Note: the PDK is modified. The flow below ran on IHP SG13G2 with a modified .lib file, in which the cells' delays, pin capacitances and power were randomly rescaled. The results are therefore not those of the original IHP SG13G2. The other PDK files (.lef, .gds, wire RC) are unchanged.

==> src/rtl/msff_stretch_bank.sv <==
// msff_stretch_bank: bank of master/slave flops, each bit
// with a retriggerable programmable output pulse stretcher.
module msff_stretch_bank #(
  parameter int WIDTH = 6,
  parameter int CNTW  = 3
) (
  input  logic             clk,
  input  logic             reset,
  input  logic [WIDTH-1:0] d,
  input  logic [CNTW-1:0]  stretchLen,
  input  logic [WIDTH-1:0] stretchEn,
  output logic [WIDTH-1:0] q,
  output logic [WIDTH-1:0] stretching,
  output logic             anyStretching
);

  logic [WIDTH-1:0]           master_q;
  logic [WIDTH-1:0]           master_d;
  logic [WIDTH-1:0]           out_q;
  logic [WIDTH-1:0]           out_d;
  logic [WIDTH-1:0][CNTW-1:0] cnt_q;
  logic [WIDTH-1:0][CNTW-1:0] cnt_d;
  logic [WIDTH-1:0]           busy;

  // master follows d, slave follows master
  always_comb begin
    master_d = d;
    out_d    = master_q;
  end

  // stretch counters: reload while master high, else count down
  always_comb begin
    cnt_d = cnt_q;
    busy  = '0;
    for (int i = 0; i < WIDTH; i++) begin
      busy[i] = (cnt_q[i] != '0);
      if (master_q[i]) begin
        cnt_d[i] = stretchEn[i] ? stretchLen : '0;
      end else if (busy[i]) begin
        cnt_d[i] = cnt_q[i] - CNTW'(1);
      end else begin
        cnt_d[i] = '0;
      end
    end
  end

  // falling-edge state: master latch and stretch counters
  always_ff @(negedge clk or posedge reset) begin
    if (reset) begin
      master_q <= '0;
      cnt_q    <= '0;
    end else begin
      master_q <= master_d;
      cnt_q    <= cnt_d;
    end
  end

  // rising-edge state: slave output
  always_ff @(posedge clk or posedge reset) begin
    if (reset) begin
      out_q <= '0;
    end else begin
      out_q <= out_d;
    end
  end

  // outputs: slave ORed with stretch, and stretch-only indication
  always_comb begin
    q             = out_q | busy;
    stretching    = busy & ~out_q;
    anyStretching = |stretching;
  end

endmodule

==> config.mk <==
export PLATFORM = ihp-sg13g2
export DESIGN_NAME = msff_stretch_bank
export DESIGN_NICKNAME = d
export VERILOG_FILES = /design/src/rtl/msff_stretch_bank.sv
export SDC_FILE = /design/constraint.sdc
export NUM_CORES = 1
export LEC_CHECK = 0
export ABC_AREA = 1
export BUFFER_PORTS_ARGS = -buffer_cell sg13g2_buf_2
export CAP_MARGIN = 10
export CORE_UTILIZATION = 30
export DETAILED_ROUTE_END_ITERATION = 7
export LIB_FILES = /design/modified/sg13g2_stdcell_typ_1p20V_25C.lib
export PLACE_DENSITY = 0.48
export SYNTH_ARGS = -nofsm -noshare
export SYNTH_HDL_FRONTEND = slang
export SYNTH_SLANG_ARGS = --single-unit
==> constraint.sdc <==
create_clock -name clk -period 1.4 [get_ports clk]
set_input_delay 0.07 -clock clk [delete_from_list [all_inputs] [get_ports clk]]
set_output_delay 0.07 -clock clk [all_outputs]
set_load 0.05 [all_outputs]
==> ihp-sg13g2_excerpts/config.mk <==
# From ihp-sg13g2/config.mk (excerpt)
# The design's config.mk overrides what is set with ?=.
export DONT_USE_CELLS += \
sg13g2_lgcp_1 \
sg13g2_sighold \
sg13g2_slgcp_1 \
sg13g2_dfrbp_2
export IO_PLACER_V ?= Metal2
export IO_PLACER_H ?= Metal3
export CORE_MARGIN ?= 17.5
export PLACE_DENSITY ?= 0.65
export MIN_ROUTING_LAYER    ?= Metal2
export MAX_ROUTING_LAYER    ?= Metal5
==> ihp-sg13g2_excerpts/tech.lef <==
# From ihp-sg13g2/lef/sg13g2_tech.lef (excerpt)
LAYER Metal2
  TYPE ROUTING ;
  DIRECTION VERTICAL ;
  PITCH 0.48 ;
  WIDTH 0.20 ;
END Metal2
LAYER Metal3
  TYPE ROUTING ;
  DIRECTION HORIZONTAL ;
  PITCH 0.42 ;
  WIDTH 0.20 ;
END Metal3
LAYER Metal4
  TYPE ROUTING ;
  DIRECTION VERTICAL ;
  PITCH 0.48 ;
  WIDTH 0.20 ;
END Metal4
LAYER Metal5
  TYPE ROUTING ;
  DIRECTION HORIZONTAL ;
  PITCH 0.42 ;
  WIDTH 0.20 ;
END Metal5
# From ihp-sg13g2/lef/sg13g2_stdcell.lef (excerpt)
SITE CoreSite
  CLASS CORE ;
  SIZE 0.48 BY 3.78 ;
END CoreSite
==> ihp-sg13g2_excerpts/setRC.tcl <==
# From ihp-sg13g2/setRC.tcl (excerpt)
# kohm/um and pF/um, for estimates until the routed wires are extracted.
set_layer_rc -layer Metal2 -resistance 2.53519E-03 -capacitance 1.69121E-04
set_layer_rc -layer Metal3 -resistance 1.54329E-03 -capacitance 1.82832E-04
set_layer_rc -layer Metal4 -resistance 6.31424E-04 -capacitance 1.66454E-04
set_layer_rc -layer Metal5 -resistance 6.84051E-04 -capacitance 8.57431E-05
set_wire_rc -signal -resistance 2.07259E-03 -capacitance 1.73072E-04
set_wire_rc -clock -resistance 2.48603E-03 -capacitance 1.44812E-04
==> ihp-sg13g2_excerpts/modified/cells.lib <==
/* Modified .lib (not the original IHP SG13G2 values) */
/* An excerpt, not the whole library; the values are the modified ones that the flow read. Cells:
   for some kinds of gate, the type with the most instances after synthesis of the first run. The
   tables are samples, cut to their first index points. Everything else is left out. */
/* /design/modified/sg13g2_stdcell_typ_1p20V_25C.lib (modified) */
library (sg13g2_stdcell_typ_1p20V_25C) {
  delay_model : table_lookup;
  capacitive_load_unit (1,pf);
  leakage_power_unit : "1pW";
  time_unit : "1ns";
  voltage_unit : "1V";
  input_threshold_pct_fall : 50;
  input_threshold_pct_rise : 50;
  nom_voltage : 1.2;
  output_threshold_pct_fall : 50;
  output_threshold_pct_rise : 50;
  slew_lower_threshold_pct_fall : 20;
  slew_lower_threshold_pct_rise : 20;
  slew_upper_threshold_pct_fall : 80;
  slew_upper_threshold_pct_rise : 80;
  power_lut_template (POWER_7x7ds1) {
    variable_1 : input_transition_time;
    variable_2 : total_output_net_capacitance;
  }
  lu_table_template (TIMING_DELAY_7x7ds1) {
    variable_1 : input_net_transition;
    variable_2 : total_output_net_capacitance;
  }
  power_lut_template (passive_POWER_7x1ds1) {
    variable_1 : input_transition_time;
  }
  cell (sg13g2_a21oi_2) {
    area : 14.5152;
    cell_leakage_power : 347.998;
    pin (Y) {
      direction : "output";
      function : "!((A1*A2)+B1)";
      timing () {
        related_pin : "A1";
        timing_sense : negative_unate;
        timing_type : combinational;
        cell_rise (TIMING_DELAY_7x7ds1) {
          index_1 ("0.0186, 0.0966");
          index_2 ("0.001, 0.0468");
          values ( \
            "0.059338, 0.248143", \
            "0.0935441, 0.293141" \
          );
        }
      }
    }
    pin (A1) {
      direction : "input";
      capacitance : 0.00662687;
    }
    pin (A2) {
      direction : "input";
      capacitance : 0.00693152;
    }
    pin (B1) {
      direction : "input";
      capacitance : 0.00642973;
    }
  }
  cell (sg13g2_dfrbpq_1) {
    area : 48.9888;
    cell_leakage_power : 995.506;
    pin (Q) {
      direction : "output";
      function : "IQ";
      timing () {
        related_pin : "CLK";
        timing_sense : non_unate;
        timing_type : rising_edge;
        cell_rise (TIMING_DELAY_7x7ds1) {
          index_1 ("0.0186, 0.0966");
          index_2 ("0.001, 0.0234");
          values ( \
            "0.168817, 0.23928", \
            "0.209394, 0.280478" \
          );
        }
      }
    }
    pin (CLK) {
      direction : "input";
      capacitance : 0.00299125;
      internal_power () {
        rise_power (passive_POWER_7x1ds1) {
          index_1 ("0.0186, 0.0966");
          values ( \
            "0.0146922, 0.0141785" \
          );
        }
      }
    }
    pin (D) {
      direction : "input";
      capacitance : 0.00153319;
    }
    pin (RESET_B) {
      direction : "input";
      capacitance : 0.00549359;
    }
    ff (IQ,IQN) {
      clear : "RESET_B'";
      clocked_on : "CLK";
      next_state : "D";
    }
  }
  cell (sg13g2_inv_1) {
    area : 5.4432;
    cell_leakage_power : 97.655;
    pin (Y) {
      direction : "output";
      function : "!(A)";
      timing () {
        related_pin : "A";
        timing_sense : negative_unate;
        timing_type : combinational;
        cell_rise (TIMING_DELAY_7x7ds1) {
          index_1 ("0.0186, 0.0966");
          index_2 ("0.001, 0.0234");
          values ( \
            "0.0318753, 0.13159", \
            "0.0617418, 0.197437" \
          );
        }
      }
    }
    pin (A) {
      direction : "input";
      capacitance : 0.00352696;
    }
  }
  cell (sg13g2_nand3_1) {
    area : 9.072;
    cell_leakage_power : 139.496;
    pin (Y) {
      direction : "output";
      function : "!(A*B*C)";
      timing () {
        related_pin : "A";
        timing_sense : negative_unate;
        timing_type : combinational;
        cell_rise (TIMING_DELAY_7x7ds1) {
          index_1 ("0.0186, 0.0966, 0.174");
          index_2 ("0.001, 0.0234");
          values ( \
            "0.0381717, 0.133187", \
            "0.0734484, 0.197228", \
            "0.0909533, 0.248119" \
          );
        }
      }
      internal_power () {
        related_pin : "C";
        rise_power (POWER_7x7ds1) {
          index_1 ("0.0186, 0.0966");
          index_2 ("0.001, 0.0234");
          values ( \
            "0.00339942, 0.00341665", \
            "0.00309254, 0.00326243" \
          );
        }
      }
    }
    pin (A) {
      direction : "input";
      capacitance : 0.00319654;
    }
    pin (B) {
      direction : "input";
      capacitance : 0.00334053;
    }
    pin (C) {
      direction : "input";
      capacitance : 0.00330688;
    }
  }
  cell (sg13g2_nor2_2) {
    area : 10.8864;
    cell_leakage_power : 439.532;
    pin (Y) {
      direction : "output";
      function : "!(A+B)";
      timing () {
        related_pin : "A";
        timing_sense : negative_unate;
        timing_type : combinational;
        cell_rise (TIMING_DELAY_7x7ds1) {
          index_1 ("0.0186, 0.0966");
          index_2 ("0.001, 0.0234");
          values ( \
            "0.0571222, 0.153994", \
            "0.0909557, 0.198502" \
          );
        }
      }
    }
    pin (A) {
      direction : "input";
      capacitance : 0.00597742;
    }
    pin (B) {
      direction : "input";
      capacitance : 0.00577245;
    }
  }
  cell (sg13g2_o21ai_1) {
    area : 9.072;
    cell_leakage_power : 207.69;
    pin (Y) {
      direction : "output";
      function : "!((A1+A2)*B1)";
      timing () {
        related_pin : "A1";
        timing_sense : negative_unate;
        timing_type : combinational;
        cell_rise (TIMING_DELAY_7x7ds1) {
          index_1 ("0.0186, 0.0966");
          index_2 ("0.001, 0.0234, 0.039");
          values ( \
            "0.0848887, 0.284006, 0.42035", \
            "0.121092, 0.325161, 0.461863" \
          );
        }
      }
      internal_power () {
        related_pin : "B1";
        rise_power (POWER_7x7ds1) {
          index_1 ("0.0186, 0.0966, 0.174");
          index_2 ("0.001, 0.0234, 0.039");
          values ( \
            "0.00193328, 0.00251954, 0.00251084", \
            "0.0017582, 0.0022501, 0.00229459", \
            "0.00192746, 0.00208497, 0.00224063" \
          );
        }
      }
    }
    pin (A1) {
      direction : "input";
      capacitance : 0.00438302;
    }
    pin (A2) {
      direction : "input";
      capacitance : 0.00434278;
    }
    pin (B1) {
      direction : "input";
      capacitance : 0.00417252;
    }
  }
}
(results with the modified .lib)
* Cells and area after synthesis of the first run, for the excerpt's cell types
Cells by type:
- dfrbpq_1 | count 30, area 1469.7 sq um
- nand3_1 | count 28, area 254.0 sq um
- inv_1 | count 20, area 108.9 sq um
- o21ai_1 | count 19, area 172.4 sq um
- nor2_2 | count 7, area 76.2 sq um
- a21oi_2 | count 5, area 72.6 sq um
- types not in the excerpt (6) | count 24, area 219.5 sq um
- all cells | count 133, area 2373.2 sq um

(results with the modified .lib)
==> results.json, run 1 <==
{
  "status": "finished, violations left",
  "violations": "setup timing",
  "max-vdd-ir-drop_mv": 8.87,
  "row_count": 23,
  "hold_viol": 0,
  "p_int_w": 0.00245,
  "ant_nets": 0,
  "rsz0062_at_grt": "true",
  "insertion_delay_ns": 0.39,
  "synth_cell_type_count": 12,
  "crit_fanout": 2,
  "layout-drive-gt1-share_pct": 31.9,
  "yosys.area.top_type_share_pct": 61.9,
  "finalNonFillerCells": 257,
  "vias": 1292,
  "comb_power_share_pct": 17.6,
  "slowest_delay_ns": 0.23,
  "tightest_slew_ns": 0.174,
  "yosysSeqAreaShare_pct": 61.9,
  "numPlacedInstances": 203,
  "routedWlPerCell_microns": 19.7,
  "worst_slack_ns": -0.750,
  "clock-sinks": 30,
  "path_clk_slew_ns": 0.07,
  "area_growth_pct": 53.0,
  "rrSetupSlack_ns": -0.58,
  "worstPathRequired_ns": 1.33,
  "gp_congestion": 0.467,
  "fin_skew_ns": 0.0168,
  "critPathCapture": "q[1]",
  "fin_util_pct": 47.3,
  "grt_pass1_wl_mm": 7.65,
  "synth-seq-cells": 30,
  "htreeDepth": 3,
  "cp-end-kind": "primary output",
  "r2r_cells": 13,
  "yosysTopAreaCell": "dfrbpq_1",
  "fillerInstances": 473,
  "die_area_sq_um": 15400,
  "yosysWarnings": 1,
  "viasPerCell": 5.03,
  "ys_top_cells_by_count": "dfrbpq_1, nand3_1, inv_1",
  "reg2reg_from": "cnt_q[12]",
  "synth_area_sq_um": 2370,
  "register_area_sq_um": 1490,
  "drv_cap": 0,
  "start_util_pct": 30.9,
  "die_x_microns": 124,
  "synth_fp_nets": 150,
  "clockRootBuffer": "buf_4",
  "io_pins": 30,
  "worstReg2RegEnd": "cnt_q[13]",
  "die_h_microns": 124,
  "diodes": 0,
  "drv_fanout": 0,
  "total_power_w": 0.00302,
  "drt_pre_antenna_iters": 4,
  "totalWireLength_mm": 5.05,
  "drc": 0,
  "cts_tree": "built",
  "yosysMostFrequentCell": "dfrbpq_1",
  "setup_viol": 15,
  "multiInputGateArea_sq_um": 802,
  "taps": 0,
  "crit_arrival_ns": 2.08,
  "slew_violations": 0,
  "antenna_found_initial": 0,
  "path_cells": "nor3_2 > buf_2 > nand2b_1 > buf_8",
  "syn_inst": 133,
  "grt_max_degree": 9,
  "numPortBuffers": 29,
  "syn_avg_cell_area_sq_um": 17.8,
  "max_slew_margin_pct": 93.0,
  "p_sw_share_pct": 18.8,
  "startpoint": "cnt_q[4]",
  "grt_pass1_vias": 1248,
  "numCtsBuffers": 9,
  "grt-ovfl-total": 0,
  "seq_power_share_pct": 54.6,
  "powerDensity_nw_per_um2": 833,
  "synthTopCellsByArea": "dfrbpq_1, nand3_1, o21ai_1",
  "ys.flop_type": "dfrbpq_1",
  "dp_hpwl_mm": 3.71,
  "p_clk_share_pct": 27.8,
  "hold_class": "input pin to async pin",
  "startpoint_type": "flop",
  "power_leakage_nw": 486,
  "switching_power_w": 0.000569,
  "slowest_stage": "buf_8",
  "clockBufferDepth": 2,
  "worstSetupPathType": "flop to primary output",
  "nets": 272,
  "drtIter0Drc": 93,
  "core_area_sq_um": 7680,
  "track_usage_pct": 4.54
}
## state kept, by name, indices dropped and copies added (netlist names)
register	count
cnt_q	18
master_q	6
out_q	6
## cell type report
type,instances,share of cell area (%)
flip-flops and latches,30,41.0
clock inverters,25,3.75
clock buffers,12,4.40
inverters,19,3.10
repair buffers,88,25.7
multi-input cells,83,22.1
## power by group through the flow
stage	Clock [W]	Sequential (W)	Combinational, W
6_report	0.000840	0.00165	0.000532
5_1_grt	0.000927	0.00165	0.000563
4_1_cts	0.000849	0.00165	0.000479
3_5_place_dp	0.0000821	0.00167	0.000379
3_3_place_gp	0.0000821	0.00166	0.000373
2_1_floorplan	0.0000821	0.00167	0.000191
## timing repair
action                                  4_1_cts  5_1_grt
hold buffers                                  0        0
endpoints found under the setup margin       13       13
pin swaps                                    10        9
resized for setup                            33       10
setup buffers                                 6       14
gates cloned                                  0        0
## layer usage
metal,track usage (%),vias to the layer above,routed length [microns]
Metal3,5.90,12,1860
Metal1,-,722,-
Metal5,0,-,0
Metal2,13.2,558,3160
Metal4,0,0,34
## placed cells by master (no fill, tap or decap)
cell	n
a21oi_1	1
nand3_1	28
nor2_1	1
nand3b_1	6
a21oi_2	5
buf_2	28
nor3_2	1
o21ai_1	19
inv_2	2
nand2_1	12
nand2b_1	1
buf_1	46
dfrbpq_1	20
inv_1	41
buf_4	12
nor2_2	9
inv_4	1
dfrbpq_2	10
buf_8	14
## worst min-delay path by stage
stage	slack, ns	cells past startpoint	startpoint	to
2_1_floorplan	0.33	1	cnt_q[0]	cnt_q[0]
3_3_place_gp	0.40	2	master_q[4]	cnt_q[14]
3_5_place_dp	0.40	2	master_q[0]	cnt_q[2]
4_1_cts	0.05	2	reset	out_q[0]
5_1_grt	0.03	2	reset	out_q[0]
6_report	0.05	2	reset	out_q[0]
## worst max-delay path: cells and delay by family, from the launching register on
kind	cells	cell delay, ns
buffers and inverters	2	0.44
flip-flops	1	0.21
AND/OR/NAND/NOR	2	0.34
## cells by family (layout without fill, tap and decap cells)
group / after synthesis / after routing / share of synthesized area, %
DFF: 30 / 30 / 61.9
AOI/OAI and AO/OA: 25 / 25 / 10.7
and+or+nand+nor: 58 / 58 / 22.8
buffers and inverters: 20 / 144 / 4.59
## stage by stage
stage          hold WS (ns)  worst slack [ns]  cell area [sq um]  TNS (ns)
2_1_floorplan         0.331            -0.713               2390     -2.41
3_3_place_gp          0.404            -0.358               3000     -3.23
3_5_place_dp          0.396            -0.360               3000     -3.32
4_1_cts              0.0452            -0.752               3500     -8.12
5_1_grt              0.0340            -0.860               3630    -10.99
6_report             0.0521            -0.750               3630     -9.08
Note: power is estimated with default switching activity, not from simulation.
==> inputs of run 2 (changes only) <==
Settings changed: CTS_BUF_LIST set to sg13g2_buf_4 sg13g2_buf_8 sg13g2_buf_16, PLACE_DENSITY 0.48 to 0.61.
Clock period 1.4 ns to 2.13 ns, I/O delays scaled along.
(results with the modified .lib)
==> run 2 against run 1 <==
The flow still finishes with violations (setup timing). Global-route usage rose by 0.14 points. Clock power down 35%. Worst hold slack gained 0.073 ns. Critical path depth is 1 higher. Die area unchanged. First-iteration DRC count is 53% lower. Wire length decreased by 2.4%. Largest power group unchanged.
==> results.json, run 2 (synthesis gave the netlist of run 1 again) <==
{
  "status": "finished, violations left",
  "violations": "setup timing",
  "io_pins": 30,
  "mostFrequentLayoutCells": "inv_1, buf_1, buf_2",
  "worst_slack_ns": -0.454,
  "fin_skew_ns": 0.0170,
  "crit_arrival_ns": 2.48,
  "grt_pass1_vias": 1317,
  "grt_pass1_wl_mm": 7.89,
  "die_x_microns": 124,
  "stdcell_area_sq_um": 3570,
  "drt_pre_antenna_iters": 4,
  "layout-drive-gt1-share_pct": 32.1,
  "largest_reg_flops": 18,
  "setup_viol": 13,
  "track_usage_pct": 4.69,
  "power_leakage_nw": 491,
  "die_area_sq_um": 15400,
  "wl_metal3_mm": 1.95,
  "finalNonFillerCells": 252,
  "totalWireLength_mm": 4.93,
  "crit_fanout": 2,
  "row_count": 23,
  "dp_hpwl_mm": 3.67,
  "top_layer": "Metal4",
  "startpoint_type": "flop",
  "area_growth_pct": 50.2,
  "core_area_sq_um": 7680,
  "wl_metal4_microns": 123,
  "total_power_w": 0.00197,
  "viasPerCell": 4.87,
  "gp_congestion": 0.510,
  "tightest_slew_ns": 0.180,
  "largest-register": "cnt_q",
  "slowest_delay_ns": 0.27,
  "fillerInstances": 468,
  "path_clk_slew_ns": 0.07,
  "cts_tree": "built",
  "ant_nets": 0,
  "clockBufferDepth": 2,
  "drv_cap": 0,
  "grt_max_degree": 9,
  "slowest_stage": "buf_4",
  "mostFrequentLayoutCell": "inv_1",
  "vias": 1227,
  "drtIter0Drc": 44,
  "rsz0062_at_grt": "true",
  "insertion_delay_ns": 0.40,
  "postPlaceCellArea_sq_um": 2960,
  "numCtsBuffers": 9,
  "clock-sinks": 30,
  "numPlacedInstances": 201,
  "max_slew_margin_pct": 92.8,
  "routedWlPerCell_microns": 19.6,
  "top_regs": "cnt_q: 18 flops, master_q: 6 flops, out_q: 6 flops",
  "worstSetupPathType": "flop to primary output",
  "drc": 0,
  "antenna_found_initial": 0,
  "r2r_cells": 0,
  "start_util_pct": 30.9,
  "max-vdd-ir-drop_mv": 4.41,
  "htreeDepth": 3,
  "clockRootBuffer": "buf_4",
  "die_h_microns": 124,
  "numPortBuffers": 29,
  "powerDensity_nw_per_um2": 551,
  "grt-ovfl-total": 0,
  "taps": 0,
  "slew_violations": 0,
  "hold_viol": 0,
  "drv_fanout": 0,
  "nets": 266,
  "worstPathRequired_ns": 2.02,
  "diodes": 0,
  "path_cells": "nor2_2 > a21oi_2 > nor2_1 > nand3_1 > buf_4",
  "cp-end-kind": "primary output",
  "hold_class": "input pin to async pin",
  "wl_metal2_mm": 2.86
}
[run 2: cell count changes in the layout (fill, tap and decap cells not counted), moves of 2 or more]
| cell | previous run | this run |
|---|---|---|
| inv_2 | 2 | 5 |
| nor2_1 | 1 | 3 |
| buf_1 | 46 | 38 |
| nor2_2 | 9 | 7 |
[run 2: final timing paths]
kind / from / to / slack (ns)
max in group asynchronous: reset / master_q[5] / 0.60
min in group clk: master_q[0] / cnt_q[2] / 0.40
min reg2reg: master_q[0] / cnt_q[2] / 0.40
max: cnt_q[6] / anyStretching / -0.45
max reg2reg: master_q[5] / out_q[5] / 0.68
min: reset / out_q[1] / 0.13
[run 2: repair_timing]
action                                  4_1_cts  5_1_grt
setup buffers                                 9        9
gates cloned                                  0        0
pin swaps                                    11        9
endpoints found under the setup margin       13       13
gates resized for setup                      37       10
hold buffers                                  0        0
[run 2: routing by layer]
| layer | up-vias | track usage, % |
|---|---|---|
| Metal5 | - | 0 |
| Metal1 | 708 | - |
| Metal3 | 21 | 6.72 |
| Metal2 | 498 | 12.6 |
| Metal4 | 0 | 0.245 |
[run 2: per-stage QoR]
| stage | TNS, ns | hold slack (ns) | utilization, % | worst slack, ns |
|---|---|---|---|---|
| 2_1_floorplan | -0.385 | 0.331 | - | -0.385 |
| 3_3_place_gp | -0.115 | 0.378 | 38.6 | -0.101 |
| 3_5_place_dp | -0.119 | 0.393 | 38.6 | -0.0761 |
| 4_1_cts | -3.76 | 0.119 | 45.5 | -0.443 |
| 5_1_grt | -5.33 | 0.114 | 46.4 | -0.607 |
| 6_report | -3.92 | 0.125 | 46.4 | -0.454 |
[run 2: layout make-up]
type	count	area [sq um]	share of cell area (%)
Sequential cell	30	1490	41.7
Multi-Input combinational cell	83	795	22.3
Inverter	19	112	3.16
Timing Repair Buffer	82	875	24.5
Clock buffer	10	145	4.07
Clock inverter	28	152	4.27
[run 2: power by group]
part | internal [W] | switching, W
logic | 0.000193 | 0.000139
clock network | 0.000329 | 0.000220
registers | 0.00107 | 0.0000175
[run 2: worst max-delay path: cells and delay by family (launching register included)]
kind	cells	cell delay, ns
AND/OR/NAND/NOR	3	0.44
AO/OA/AOI/OAI	1	0.12
buffers and inverters	1	0.27
flip-flops	1	0.21
==> inputs of run 3 (changes only) <==
Settings changed: CTS_BUF_LIST sg13g2_buf_4 sg13g2_buf_8 sg13g2_buf_16 to sg13g2_buf_8.
(results with the modified .lib)
==> run 3 against run 2 <==
The run still ends with setup timing unresolved. Flip-flop and latch count unchanged. Power increased by 12%. Clock skew grew 0.044 ns. Largest power group unchanged.
==> results.json, run 3 (synthesis gave the netlist of run 1 again) <==
{
  "drt_pre_antenna_iters": 4,
  "largest-register": "cnt_q",
  "pre_cts_slack_ns": -0.0761,
  "path_clk_slew_ns": 0.05,
  "clockBufferDepth": 2,
  "totalWireLength_mm": 4.74,
  "worstSetupPathType": "flop to primary output",
  "postCtsHoldBufs": 0,
  "stdcell_area_sq_um": 3590,
  "numCtsBuffers": 9,
  "htreeDepth": 3,
  "io_pins": 30,
  "rrSetupSlack_ns": 0.61,
  "ant_nets": 0,
  "power_leakage_nw": 498,
  "insertion_delay_ns": 0.36,
  "gp_congestion": 0.510,
  "postPlaceCellArea_sq_um": 2960,
  "clock-sinks": 30,
  "wl_metal2_mm": 2.75,
  "diodes": 0,
  "fin_skew_ns": 0.0611,
  "finalNonFillerCells": 248,
  "numPortBuffers": 29,
  "cp-end-kind": "primary output",
  "grt_pass1_wl_mm": 7.65,
  "rsz0062_at_grt": "true",
  "drv_fanout": 0,
  "grt-ovfl-total": 0,
  "mostFrequentLayoutCells": "inv_1, buf_1, nand3_1",
  "start_util_pct": 30.9,
  "hold_class": "input pin to async pin",
  "wl_metal4_microns": 49,
  "wl_metal3_mm": 1.93,
  "status": "finished, violations left",
  "grt_pass1_vias": 1299,
  "crit_fanout": 2,
  "vias": 1192,
  "clockRootBuffer": "buf_8",
  "hold_viol": 0,
  "area_growth_pct": 51.3,
  "drtIter0Drc": 45,
  "viasPerCell": 4.81,
  "top_regs": "cnt_q: 18 flops, master_q: 6 flops, out_q: 6 flops",
  "crit_arrival_ns": 2.43,
  "worst_slack_ns": -0.408,
  "nets": 262,
  "max_slew_margin_pct": 92.5,
  "fillerInstances": 454,
  "max-vdd-ir-drop_mv": 6.47,
  "r2r_cells": 0,
  "die_area_sq_um": 15400,
  "die_x_microns": 124,
  "startpoint_type": "flop",
  "routedWlPerCell_microns": 19.1,
  "largest_reg_flops": 18,
  "violations": "setup timing",
  "hold_ws_ns": 0.215,
  "slew_violations": 0,
  "cts_tree": "built",
  "taps": 0,
  "row_count": 23,
  "mostFrequentLayoutCell": "inv_1",
  "numPlacedInstances": 201,
  "layout-drive-gt1-share_pct": 30.2,
  "dp_hpwl_mm": 3.67,
  "worstPathRequired_ns": 2.02,
  "grt_max_degree": 9,
  "powerDensity_nw_per_um2": 615,
  "core_area_sq_um": 7680,
  "tightest_slew_ns": 0.189,
  "drc": 0,
  "drv_cap": 0,
  "track_usage_pct": 4.56,
  "die_h_microns": 124,
  "antenna_found_initial": 0,
  "setup_viol": 13
}
[run 3: cell types whose count changed in the layout (fill, tap and decap cells not counted), sizes merged]
cell / before / now
inv: 47 / 48
buf: 92 / 87
[run 3: final cells by class]
| class | count | area (sq um) | area share [%] |
|---|---|---|---|
| sequential | 30 | 1480 | 41.3 |
| timing repair buffer | 78 | 831 | 23.1 |
| multi-input combinational | 83 | 795 | 22.1 |
| clock buffer | 9 | 212 | 5.91 |
| clock inverter | 29 | 158 | 4.40 |
| inverter | 19 | 111 | 3.08 |
[run 3: metrics by stage]
| step | setup TNS [ns] | power (W) | utilization, % |
|---|---|---|---|
| 2_1_floorplan | -0.385 | 0.00127 | - |
| 3_3_place_gp | -0.115 | 0.00139 | 38.6 |
| 3_5_place_dp | -0.119 | 0.00139 | 38.6 |
| 4_1_cts | -3.48 | 0.00220 | 46.1 |
| 5_1_grt | -4.71 | 0.00229 | 46.8 |
| 6_report | -3.43 | 0.00221 | 46.8 |
[run 3: path summary, 6_finish.rpt]
path | from | endpoint
setup / recovery | cnt_q[6] | anyStretching
hold reg to reg | cnt_q[5] | cnt_q[5]
max in group asynchronous | reset | master_q[5]
setup reg to reg | master_q[5] | out_q[5]
hold / removal | reset | out_q[1]
min in group clk | cnt_q[5] | cnt_q[5]
[run 3: power by group]
part           internal (W)  switching [W]
clock network      0.000560       0.000244
registers           0.00107      0.0000172
logic              0.000182       0.000137
total               0.00181       0.000398
[run 3: metal layers]
metal / share of wire, % / track usage (%) / up-vias
Metal1: - / - / 702
Metal2: 58 / 12.0 / 483
Metal3: 41 / 6.91 / 7
Metal4: 1.0 / 0 / 0
Metal5: 0 / 0 / -
[run 3: worst max-delay path, cell delays in order, from the launching register on]
cell	delay (ns)
dfrbpq_2	0.21
nor2_2	0.11
a21oi_2	0.12
nor2_1	0.12
nand3_1	0.19
buf_4	0.26
[run 3: repair_timing]
item                                    CTS  global route
setup buffers                             9             7
resized for setup                        32            10
pin swaps                                11            11
endpoints found under the setup margin   13            13
